[src/rtl/instr_inv_queue.sv]
// instr_inv_queue
//   Collects committed data stores that hit the cacheable instruction
//   region and turns them into line-aligned invalidation requests for the
//   instruction cache, one outstanding request at a time.
//
// Parameters
//   DEPTH   queue entries (power of 2, 2..8)
//   LINE_W  instruction-cache line width in 32-bit words (power of 2)
//   ADDR_L  lowest cacheable instruction address (inclusive)
//   ADDR_H  highest cacheable instruction address (inclusive)
//
// Ports
//   clk, rst_n          clock (rising edge), asynchronous active-low reset
//   store_valid/addr    committed store from the data side, never stalled
//   inv_valid/addr      invalidation request to the I-cache, held until ready
//   inv_ready           I-cache accepts the current request
//   inv_done            one-cycle pulse when the accepted request completes
//   drained             queue empty and nothing outstanding
//   status_clear        clears the sticky overflow flag
//   status              {busy, overflow, empty, full, count[3:0]}
//
// Optional feature
//   INSTR_INV_QUEUE_COALESCE_EN: when defined, a store to the same line as
//   the youngest queued entry is merged into that entry instead of pushed.
module instr_inv_queue #(
  parameter int          DEPTH  = 4,
  parameter int          LINE_W = 4,
  parameter logic [31:0] ADDR_L = 32'h80000000,
  parameter logic [31:0] ADDR_H = 32'h8FFFFFFF
) (
  input  logic        clk,
  input  logic        rst_n,
  input  logic        store_valid,
  input  logic [31:0] store_addr,
  output logic        inv_valid,
  output logic [31:0] inv_addr,
  input  logic        inv_ready,
  input  logic        inv_done,
  output logic        drained,
  input  logic        status_clear,
  output logic [7:0]  status
);

  localparam int PTR_W = $clog2(DEPTH);
  localparam int CNT_W = PTR_W + 1;
  localparam int OFF   = $clog2(LINE_W) + 2;

  typedef enum logic [1:0] {IDLE, ISSUE, WAIT_DONE} state_t;

  state_t             state, state_next;
  logic [31:0]        mem [DEPTH];
  logic [PTR_W-1:0]   rd_ptr, wr_ptr;
  logic [CNT_W-1:0]   count, count_next;
  logic               overflow;
  logic               in_range, coalesce, is_full, pop, push, drop;
  logic [31:0]        line_addr;

  assign in_range  = store_valid && (store_addr >= ADDR_L) && (store_addr <= ADDR_H);
  assign line_addr = {store_addr[31:OFF], {OFF{1'b0}}};
  assign is_full   = (count == CNT_W'(DEPTH));

  // The head leaves the queue on the handshake cycle; ISSUE is only ever
  // entered with a non-empty queue, the count check just keeps it safe.
  assign pop = (state == ISSUE) && inv_ready && (count != '0);

`ifdef INSTR_INV_QUEUE_COALESCE_EN
  logic [PTR_W-1:0] last_ptr;
  logic [CNT_W-1:0] count_after_pop;

  // Compare against the youngest entry only if it survives this cycle's pop.
  assign last_ptr        = wr_ptr - PTR_W'(1);
  assign count_after_pop = count - CNT_W'(pop);
  assign coalesce        = in_range && (count_after_pop != '0) && (mem[last_ptr] == line_addr);
`else
  assign coalesce = 1'b0;
`endif

  // A full queue still takes a push when the head pops in the same cycle;
  // a merged store never counts as an overflow.
  assign drop       = in_range && !coalesce && is_full && !pop;
  assign push       = in_range && !coalesce && !drop;
  assign count_next = count + CNT_W'(push) - CNT_W'(pop);

  // Entry storage has no reset: entries are only read while counted valid.
  always_ff @(posedge clk) begin
    if (push) mem[wr_ptr] <= line_addr;
  end

  // Pointers, occupancy and the sticky overflow flag.
  always_ff @(posedge clk or negedge rst_n) begin
    if (!rst_n) begin
      rd_ptr   <= '0;
      wr_ptr   <= '0;
      count    <= '0;
      overflow <= 1'b0;
    end else begin
      if (push) wr_ptr <= wr_ptr + PTR_W'(1);
      if (pop)  rd_ptr <= rd_ptr + PTR_W'(1);
      count <= count_next;
      if (drop)              overflow <= 1'b1;
      else if (status_clear) overflow <= 1'b0;
    end
  end

  // State register.
  always_ff @(posedge clk or negedge rst_n) begin
    if (!rst_n) state <= IDLE;
    else        state <= state_next;
  end

  // Next-state and request outputs. Leaving IDLE looks at count_next so a
  // store reaches inv_valid one cycle after it is presented.
  always_comb begin
    state_next = state;
    inv_valid  = 1'b0;
    inv_addr   = '0;
    case (state)
      IDLE: begin
        if (count_next != '0) state_next = ISSUE;
      end
      ISSUE: begin
        inv_valid = 1'b1;
        inv_addr  = mem[rd_ptr];
        if (inv_ready) state_next = WAIT_DONE;
      end
      WAIT_DONE: begin
        if (inv_done) state_next = (count_next != '0) ? ISSUE : IDLE;
      end
      default: state_next = IDLE;
    endcase
  end

  assign drained = (count == '0) && (state == IDLE);
  assign status  = {(state != IDLE), overflow, (count == '0), is_full, 4'(count)};

endmodule

[config.mk]
export PLATFORM = asap7
export DESIGN_NAME = instr_inv_queue
export DESIGN_NICKNAME = d
export VERILOG_FILES = /design/src/rtl/instr_inv_queue.sv
export SDC_FILE = /design/constraint.sdc
export NUM_CORES = 1
export LEC_CHECK = 0
export ABC_CLOCK_PERIOD_IN_PS = 250
export BUFFER_PORTS_ARGS = -buffer_cell BUFx2_ASAP7_75t_R
export CORE_UTILIZATION = 50
export CORNER = BC
export DETAILED_ROUTE_END_ITERATION = 6
export PLACE_DENSITY = 0.72
export SYNTH_ARGS = -nofsm -noshare
export SYNTH_HDL_FRONTEND = slang
export SYNTH_SLANG_ARGS = --single-unit
[constraint.sdc]
# times in ps, capacitances in fF
create_clock -name clk -period 250 [get_ports clk]
set_input_delay 25 -clock clk [delete_from_list [all_inputs] [get_ports clk]]
set_output_delay 25 -clock clk [all_outputs]
set_load 3 [all_outputs]
* Word-level counts from Yosys, hierarchy flattened *
Memory sizes are Yosys's and may differ from the RTL's.
Index checks and enable logic that the tools add are counted.

operators by class
  order comparisons = 2
  equality and inequality tests = 6
  reductions and logical operators = 17
  add/subtract/negate cells = 4
  mux-type cells = 11

operators by type and width
  cell                                                                    count
  32-bit >= comparator (second input constant)                            1
  32-bit less-or-equal comparator (second input constant)                 1
  32-bit 2-to-1 mux                                                       1
  1-bit logical AND                                                       8
  1-bit 2-to-1 mux                                                        6
  2-bit 2-to-1 mux                                                        3
  2-bit inequality test (second input constant)                           3
  2-bit case mux with 3 select lines                                      1
  3-bit nonzero test                                                      2
  2-bit by 1-bit adder with 2-bit output (second input constant)          2
  2-bit nonzero test                                                      2
  3-bit by 1-bit adder with 3-bit output                                  1
  3-bit equality test (second input constant)                             1
  3-bit logical NOT                                                       1
  3-bit AND reduction                                                     1
  3-bit by 1-bit subtractor with 3-bit output                             1
  2-bit by 1-bit equality test with 1-bit output (second input constant)  1
  2-bit equality test (second input constant)                             1
  1-bit logical NOT                                                       2
  2-bit logical NOT                                                       1

storage, ports and cells
  bits in writable memories = 112
  register bits = 10
  memories = 1

memory list
  name  depth  width  read ports  clocked after Yosys merged registers in  wr ports  line  source
  mem   4      28     1           0                                        1         51    logic [31:0] mem [DEPTH];

* Longest topological paths before layout *
Gate-level depths: netlist (run 1).

  word-level depth = 13
  depth in mapped cells = 11
  gate-level depth less buffers = 10

* Worst setup path before layout (run 1) *
OpenSTA, ideal clock, no wires.

  path kind = register to register
  from = register state[1]
  to = register state[0]
  path buffers = 1
  setup slack = -2.1 ps
  stages on the path, launching flop included = 12
  setup time = 5.2 ps
  arrival time = 246.9 ps
  data required time = 244.8 ps
  path through = DFFASRHQNx1 -> INVx1 -> OR3x1 -> BUFx6f -> XNOR2x2 -> AND2x2 -> FAx1 -> XNOR2x2 -> XNOR2x2 -> OA211x2 -> AO21x1 -> OR2x2

on the way
  cells in the longest elaborated chain, start to end = 13
  elaborated cells on any way between the ends = 19
  those cells by class = add/sub (2); eq/ne (5); mux (3); reduce/logical (9)

RTL lines
  element                                           line      source
  from (decl)                                       50        state_t state, state_next;
  from (signal assigned)                            108       else state <= state_next;
  2-bit by 1-bit equality test with 1-bit output *  64        assign pop = (state == ISSUE) && inv_ready && (count != '0);
  1-bit logical AND * (2 in series)                 64
  1-bit logical NOT                                 80        assign drop = in_range && !coalesce && is_full && !pop;
  1-bit logical AND                                 80
  1-bit logical NOT                                 81        assign push = in_range && !coalesce && !drop;
  1-bit logical AND                                 81
  3-bit by 1-bit adder with 3-bit output            82        assign count_next = count + CNT_W'(push) - CNT_W'(pop);
  3-bit by 1-bit subtractor with 3-bit output *     82
  net count_next[2]                                 53        logic [CNT_W-1:0] count, count_next;
  3-bit nonzero test *                              119, 127
  1-bit 2-to-1 mux                                  127       if (inv_done) state_next = (count_next != '0) ? ISSUE : IDLE;
  2-bit 2-to-1 mux                                  127
  2-bit case mux with 3 select lines                117       case (state)

Mark *: on every way through the listed nets, which the timed path passes. The rest lies on a longest branch. The select of a mux whose other input is x is not followed.
A chain may end at the register's enable or synchronous reset.

* Worst setup path after layout (run 1) *
  from = register rd_ptr[0]
  to = output inv_addr[31]

on the way
  cells in the longest elaborated chain, start to end = 2

RTL lines
  element                 line  source
  from (decl)             52    logic [PTR_W-1:0] rd_ptr, wr_ptr;
  from (signal assigned)  98    if (pop) rd_ptr <= rd_ptr + PTR_W'(1);
  memory read 4 x 28 bit  -
  32-bit 2-to-1 mux       117
  to (decl)               36    output logic [31:0] inv_addr,

Every way passes these cells.

==> results.py, run 1 <==
metrics = {
    "status": {
        "status": "finished clean",
    },
    "yosys": {
        "ys_warn_count": 1,
        "syn_area_um2": 82.73,
        "ys_async_sr_fraction_pct": 8.197,
        "synth_top_area_share_pct": 39.48,
        "synthXorXnorAreaFrac_pct": 1.163,
        "postSynthCellCount": 645,
        "synth.avg_cell_area_um2": 0.1283,
        "synthSimpleGateAreaFrac_pct": 20.64,
        "ys_ff_latch": 122,
        "synth_area_leaders": "DFFHQNx1, NOR2x1, NAND2x1, OA211x2, AO21x1",
        "synth-compound-area-share_pct": 23.33,
        "synth_fa_ha_area_share_pct": 0.2467,
        "yosysUniqueCellTypes": 30,
        "synth.largest_area_cell": "DFFHQNx1",
        "synth_comb_area_leader": "compound AO/OA/AOI/OAI gates",
        "synth_ff_type": "DFFHQNx1",
        "yosysSeqAreaShare_pct": 44.06,
    },
    "routing": {
        "wl_m3_um": 804,
        "routedWlPerCell_um": 1.812,
        "wl_m4_um": 144,
        "drt_iter0_markers": 87,
        "viasPerCell": 6.558,
        "wl_m2_um": 631,
        "drcViolationCount": 0,
        "wl_um": 1629,
        "vias": 5896,
        "antenna_left": 0,
        "detailedRoute.firstPassIterationCount": 3,
    },
    "cts": {
        "cts_root_buffer": "BUFx4",
        "path_clk_slew_ps": 12,
        "insertion_delay_ps": 65,
        "cts_sinks": 122,
        "numCtsBuffers": 17,
        "tritoncts": "built",
        "htreeDepth": 4,
        "ctsLongestPathBuffers": 2,
    },
    "worst_setup_path": {
        "crit_type": "flop to primary output",
        "arrival_ps": 223,
        "worstPathRequired_ps": 225,
        "worst_setup_path_start_kind": "flop",
        "crit_fanout": 6,
        "critPathCaptureType": "primary output",
    },
    "floorplanning": {
        "die_width_um": 14.86,
        "core_um2": 162.4,
        "initial_core_util_pct": 50.94,
        "ios": 80,
        "die_y_um": 14.86,
        "dieArea_um2": 220.9,
        "num_rows": 47,
    },
    "finish": {
        "layout-drive-gt1-share_pct": 42.24,
        "nets": 831,
        "diodes": 0,
        "syn2layout_area_growth_pct": 25.06,
    },
    "global_routing": {
        "grt_pass1_vias": 5570,
        "use_m3_pct": 18.13,
        "grt_pass1_wl_um": 2609,
        "grt.busiest_layer": "M2",
        "grtUsagem4_pct": 3.138,
        "grt-ovfl-total": 0,
        "grt_max_degree": 45,
        "track_usage_pct": 9.111,
        "use_m2_pct": 20.07,
    },
    "placed_design": {
        "place_ws_ps": 9.336,
        "port_buffers": 70,
        "gp_congestion": 0.5239,
        "dpl.hpwl_um": 962.2,
    },
    "timing": {
        "rsz0062_at_grt": "yes",
        "tightestPinTransition_ps": 80.65,
        "finClkSkew_ps": 6.997,
        "slew_headroom_pct": 74.80,
        "post-route-period-util_pct": 99.37,
        "worst_slack_ps": 1.571,
        "worst_hold_slack_ps": 3.240,
        "tns_ps": 0,
        "hold_violations": 0,
        "finalCriticalPeriod_ps": 248.4,
        "slew_violations": 0,
        "fmax_mhz": 4025,
        "setup_viol": 0,
    },
    "power_and_ir_drop": {
        "p_leak_nw": 65.64,
        "ir_drop_uv": 11400,
        "power_density_nw_per_um2": 44440,
    },
    "flow_run": {
        "cap_violations": 0,
    },
    "worst_hold_path": {
        "min_path_type": "primary input to flop",
    },
}
[flip-flops by register name, indices dropped and copies added, names as in the netlist]
register	cells
wr_ptr	2
rd_ptr	2
count	3
state	2
overflow	1
mem	112
[layout make-up]
class	instances	area [um2]
tie cells	15	0.6561
inverters	74	3.295
fillers	804	58.95
clock buffers	26	6.459
well taps	94	2.741
repair buffers	171	15.37
clock inverters	6	0.5686
multi-input cells	391	37.92
flip-flops and latches	122	36.45
[worst max-delay path, stage by stage (launching register included)]
cell	delay, ps
DFFASRHQNx1	42
BUFx6f	19
BUFx6f	15
BUFx16f	15
NAND2x2	5
OA211x2	25
OA21x2	20
BUFx6f	14
[worst paths after layout]
path                                end  slack, ps         start  cells after the start
max in group asynchronous     wr_ptr[1]        225         rst_n                      5
max                        inv_addr[31]          2     rd_ptr[0]                      7
max reg2reg                    state[0]          9      state[1]                     10
min                            overflow          3  status_clear                      5
min reg2reg                  mem[2][27]         36    mem[2][27]                      1
min in group asynchronous      count[1]          6         rst_n                      5
[cells in the mapped netlist (2+ instances only)]
| library cell | n |
|---|---|
| BUFx3 | 11 |
| BUFx12f | 2 |
| BUFx2 | 34 |
| OAI21x1 | 2 |
| OR2x2 | 5 |
| NOR2x1 | 83 |
| OA21x2 | 54 |
| NAND2x1 | 82 |
| AND3x1 | 4 |
| INVx1 | 73 |
| AND4x1 | 5 |
| AND2x2 | 7 |
| DFFHQNx1 | 112 |
| OA211x2 | 57 |
| AO21x1 | 74 |
| DFFASRHQNx1 | 10 |
| XNOR2x2 | 6 |
| OR3x1 | 4 |
| BUFx6f | 9 |
[what timing repair did]
action / in CTS / in global routing
cloned: 3 / 2
hold endpoints to repair: 109 / 18
setup buffers: 2 / 8
pin swaps: 1 / 14
hold buffers: 58 / 8
gates resized for setup: 8 / 22
setup endpoints to repair: 23 / 28
[layer usage]
layer | vias to the layer above | part of all wire, %
M2 | 3160 | 39
M6 | 0 | 0
M4 | 56 | 8.8
M3 | 316 | 49
M7 | - | 0
M5 | 0 | 2.9
M1 | 2364 | -
[through the flow]
stage                     cells  power, W  area [um2]  utilization (%)
after global routing        899  0.004733       103.5            63.70
after detailed placement    787  0.003265       88.46            54.47
after floorplan             658  0.002959       83.35                -
final                       899  0.004598       103.5            63.70
after CTS                   882  0.004486       101.1            62.26
after global placement      787  0.003237       88.46            54.47
[logic make-up after synthesis]
family / Yosys count
simple gates: 193
flops: 122
other cells: 2
xor+xnor: 6
fa+ha+maj: 1
buf+inv: 131
compound gates: 190
[power breakdown]
part           internal, W  switching (W)  total [W]
sequential         0.00125       0.000222    0.00147
clock             0.000759       0.000343    0.00110
combinational      0.00116       0.000864    0.00202
[placed cells by master, fill, tap and decap left out, drive strengths merged, types with 2 or more instances in the layout]
cell type / n
AND4: 5
AO21: 74
AND2: 8
BUF: 197
TIEHI: 10
TIELO: 5
OR2: 5
NAND2: 83
OA21: 54
INV: 80
AND3: 4
OR3: 4
DFFASRHQN: 10
XNOR2: 6
OA211: 57
OAI21: 2
DFFHQN: 112
NOR2: 83
(Power assumes the default switching activity.)
==> inputs of run 2 (changes only) <==
--- a/config.mk
+++ b/config.mk
@@ -10,7 +10,7 @@
 export CORE_UTILIZATION = 50
 export CORNER = BC
 export DETAILED_ROUTE_END_ITERATION = 6
-export PLACE_DENSITY = 0.72
+export PLACE_DENSITY = 0.75
 export SYNTH_ARGS = -nofsm -noshare
 export SYNTH_HDL_FRONTEND = slang
 export SYNTH_SLANG_ARGS = --single-unit
==> results.py, run 2 (synthesis gave the netlist of run 1 again) <==
metrics = {
    "floorplanning": {
        "dieArea_um2": 220.9,
        "num_rows": 47,
        "die_width_um": 14.86,
        "ios": 80,
        "initial_core_util_pct": 50.94,
        "core_um2": 162.4,
        "die_y_um": 14.86,
    },
    "finish": {
        "multiInputGateArea_um2": 37.72,
        "final_area_um2": 99.39,
        "regMostFlops": "mem",
        "final.fill_count": 817,
        "largest_reg_flops": 112,
        "final_cell_mix": "BUFx2, DFFHQNx1, NOR2x1",
        "nets": 816,
        "syn2layout_area_growth_pct": 20.14,
        "reg_top3": "mem: 112 flops, count: 3 flops",
        "diodes": 0,
        "layout-drive-gt1-share_pct": 40.89,
        "final_common_cell": "BUFx2",
        "seqCellArea_um2": 36.45,
    },
    "timing": {
        "fmax_mhz": 4160,
        "worst_hold_slack_ps": 3.271,
        "slew_violations": 0,
        "finClkSkew_ps": 3.360,
        "rsz0062_at_grt": "no",
        "setup_viol": 0,
        "hold_violations": 0,
        "slew_headroom_pct": 77.87,
        "tightestPinTransition_ps": 70.80,
        "finalCriticalPeriod_ps": 240.4,
        "post-route-period-util_pct": 96.17,
    },
    "routing": {
        "wl_um": 1525,
        "detailedRoute.firstPassIterationCount": 3,
        "vias": 5719,
        "drt_iter0_markers": 137,
        "antenna_left": 0,
        "viasPerCell": 6.469,
        "routedWlPerCell_um": 1.725,
        "drcViolationCount": 0,
    },
    "cts": {
        "cts_sinks": 122,
        "cts_root_buffer": "BUFx4",
        "path_clk_slew_ps": 11,
        "tritoncts": "built",
        "ctsLongestPathBuffers": 2,
        "htreeDepth": 4,
        "insertion_delay_ps": 61,
        "numCtsBuffers": 17,
    },
    "global_routing": {
        "grt-ovfl-total": 0,
        "track_usage_pct": 8.339,
        "grt_pass1_vias": 5507,
        "grt_pass1_wl_um": 2416,
        "grt_max_degree": 59,
    },
    "worst_setup_path": {
        "worst_setup_path_start_kind": "flop",
        "worstPathRequired_ps": 225,
        "r2r.worst_path.cells": 10,
        "arrival_ps": 215,
        "crit_fanout": 29,
        "rrSetupSlack_ps": 13,
        "r2r-end": "state[0]",
        "critPathCaptureType": "primary output",
        "crit_type": "flop to primary output",
        "rr_startpoint": "state[1]",
    },
    "placed_design": {
        "gp_congestion": 0.5324,
        "port_buffers": 70,
        "dpl.hpwl_um": 927.1,
        "dpl-instance-area_um2": 88.11,
    },
    "worst_hold_path": {
        "hold_path_end": "overflow",
        "min_path_type": "primary input to flop",
        "hold_start": "status_clear",
        "hold_depth": 5,
    },
    "power_and_ir_drop": {
        "power_density_nw_per_um2": 42440,
        "p_leak_nw": 61.37,
        "ir_drop_uv": 8728,
        "power_w": 0.004218,
    },
    "status": {
        "status": "finished clean",
    },
    "flow_run": {
        "cap_violations": 0,
    },
}
[run 2: changes by cell type in the layout (fill, tap and decap cells not counted), moves of 3 or more]
cell and change:
BUFx3 -8, BUFx12 +3, BUFx24 -7, BUFx6f -8, INVx5 -3, BUFx2 +5
[run 2: worst max-delay path by stage]
stage | cells after the start | endpoint | startpoint
after global routing | 6 | inv_addr[22] | state[0]
after floorplan | 11 | state[0] | state[1]
final | 6 | inv_addr[19] | rd_ptr[0]
after CTS | 5 | inv_addr[20] | rd_ptr[0]
after global placement | 11 | state[0] | store_addr[29]
after detailed placement | 11 | state[0] | store_addr[29]
[run 2: area by class of cell]
| type | instances | area share, % |
|---|---|---|
| Sequential cell | 122 | 36.67 |
| Clock buffer | 28 | 5.046 |
| Timing Repair Buffer | 157 | 13.31 |
| Multi-Input combinational cell | 390 | 37.95 |
| Tie cell | 15 | 0.6601 |
| Clock inverter | 4 | 0.3081 |
| Inverter | 74 | 3.301 |
| Tap cell | 94 | 2.758 |
[run 2: through the flow]
| stage | std cells | utilization (%) | setup TNS [ps] | worst slack [ps] |
|---|---|---|---|---|
| final | 884 | 61.20 | 0 | 9.587 |
| after global routing | 884 | 61.20 | 0 | 1.705 |
| after CTS | 875 | 60.27 | 0 | 0.4800 |
| after detailed placement | 785 | 54.25 | 0 | 10.89 |
| after global placement | 785 | 54.25 | 0 | 14.00 |
| after floorplan | 658 | - | -0.6294 | -0.6294 |
[run 2: report_power, final]
group / switching [W] / internal (W) / leakage (nW) / total, W
combinational: 0.000834 / 0.00106 / 40.2 / 0.00190
sequential: 0.000221 / 0.00125 / 16.3 / 0.00147
clock: 0.000296 / 0.000553 / 4.85 / 0.000848
total: 0.00135 / 0.00287 / 61.4 / 0.00422
[run 2: timing repair]
| item | 4_1_cts | 5_1_grt |
|---|---|---|
| setup endpoints to repair | 18 | 28 |
| pin swaps | 0 | 1 |
| resized for setup | 4 | 16 |
| hold endpoints to repair | 109 | 0 |
| cloned | 0 | 4 |
| setup buffers | 0 | 5 |
| hold buffers | 58 | 0 |
[run 2: per-layer routing]
layer	up-vias	track usage, %	wire [um]
M1	2333	-	-
M2	3018	18.47	598
M3	311	16.15	737
M4	57	2.891	136
M5	0	3.339	53
M6	0	0	0
M7	-	0	0
[run 2: critical path, cell delays in order, from the launching register on]
cell,delay [ps]
DFFASRHQNx1,42
BUFx6f,18
BUFx16f,19
NAND2x1,8
OA211x2,26
OA21x2,17
BUFx2,16
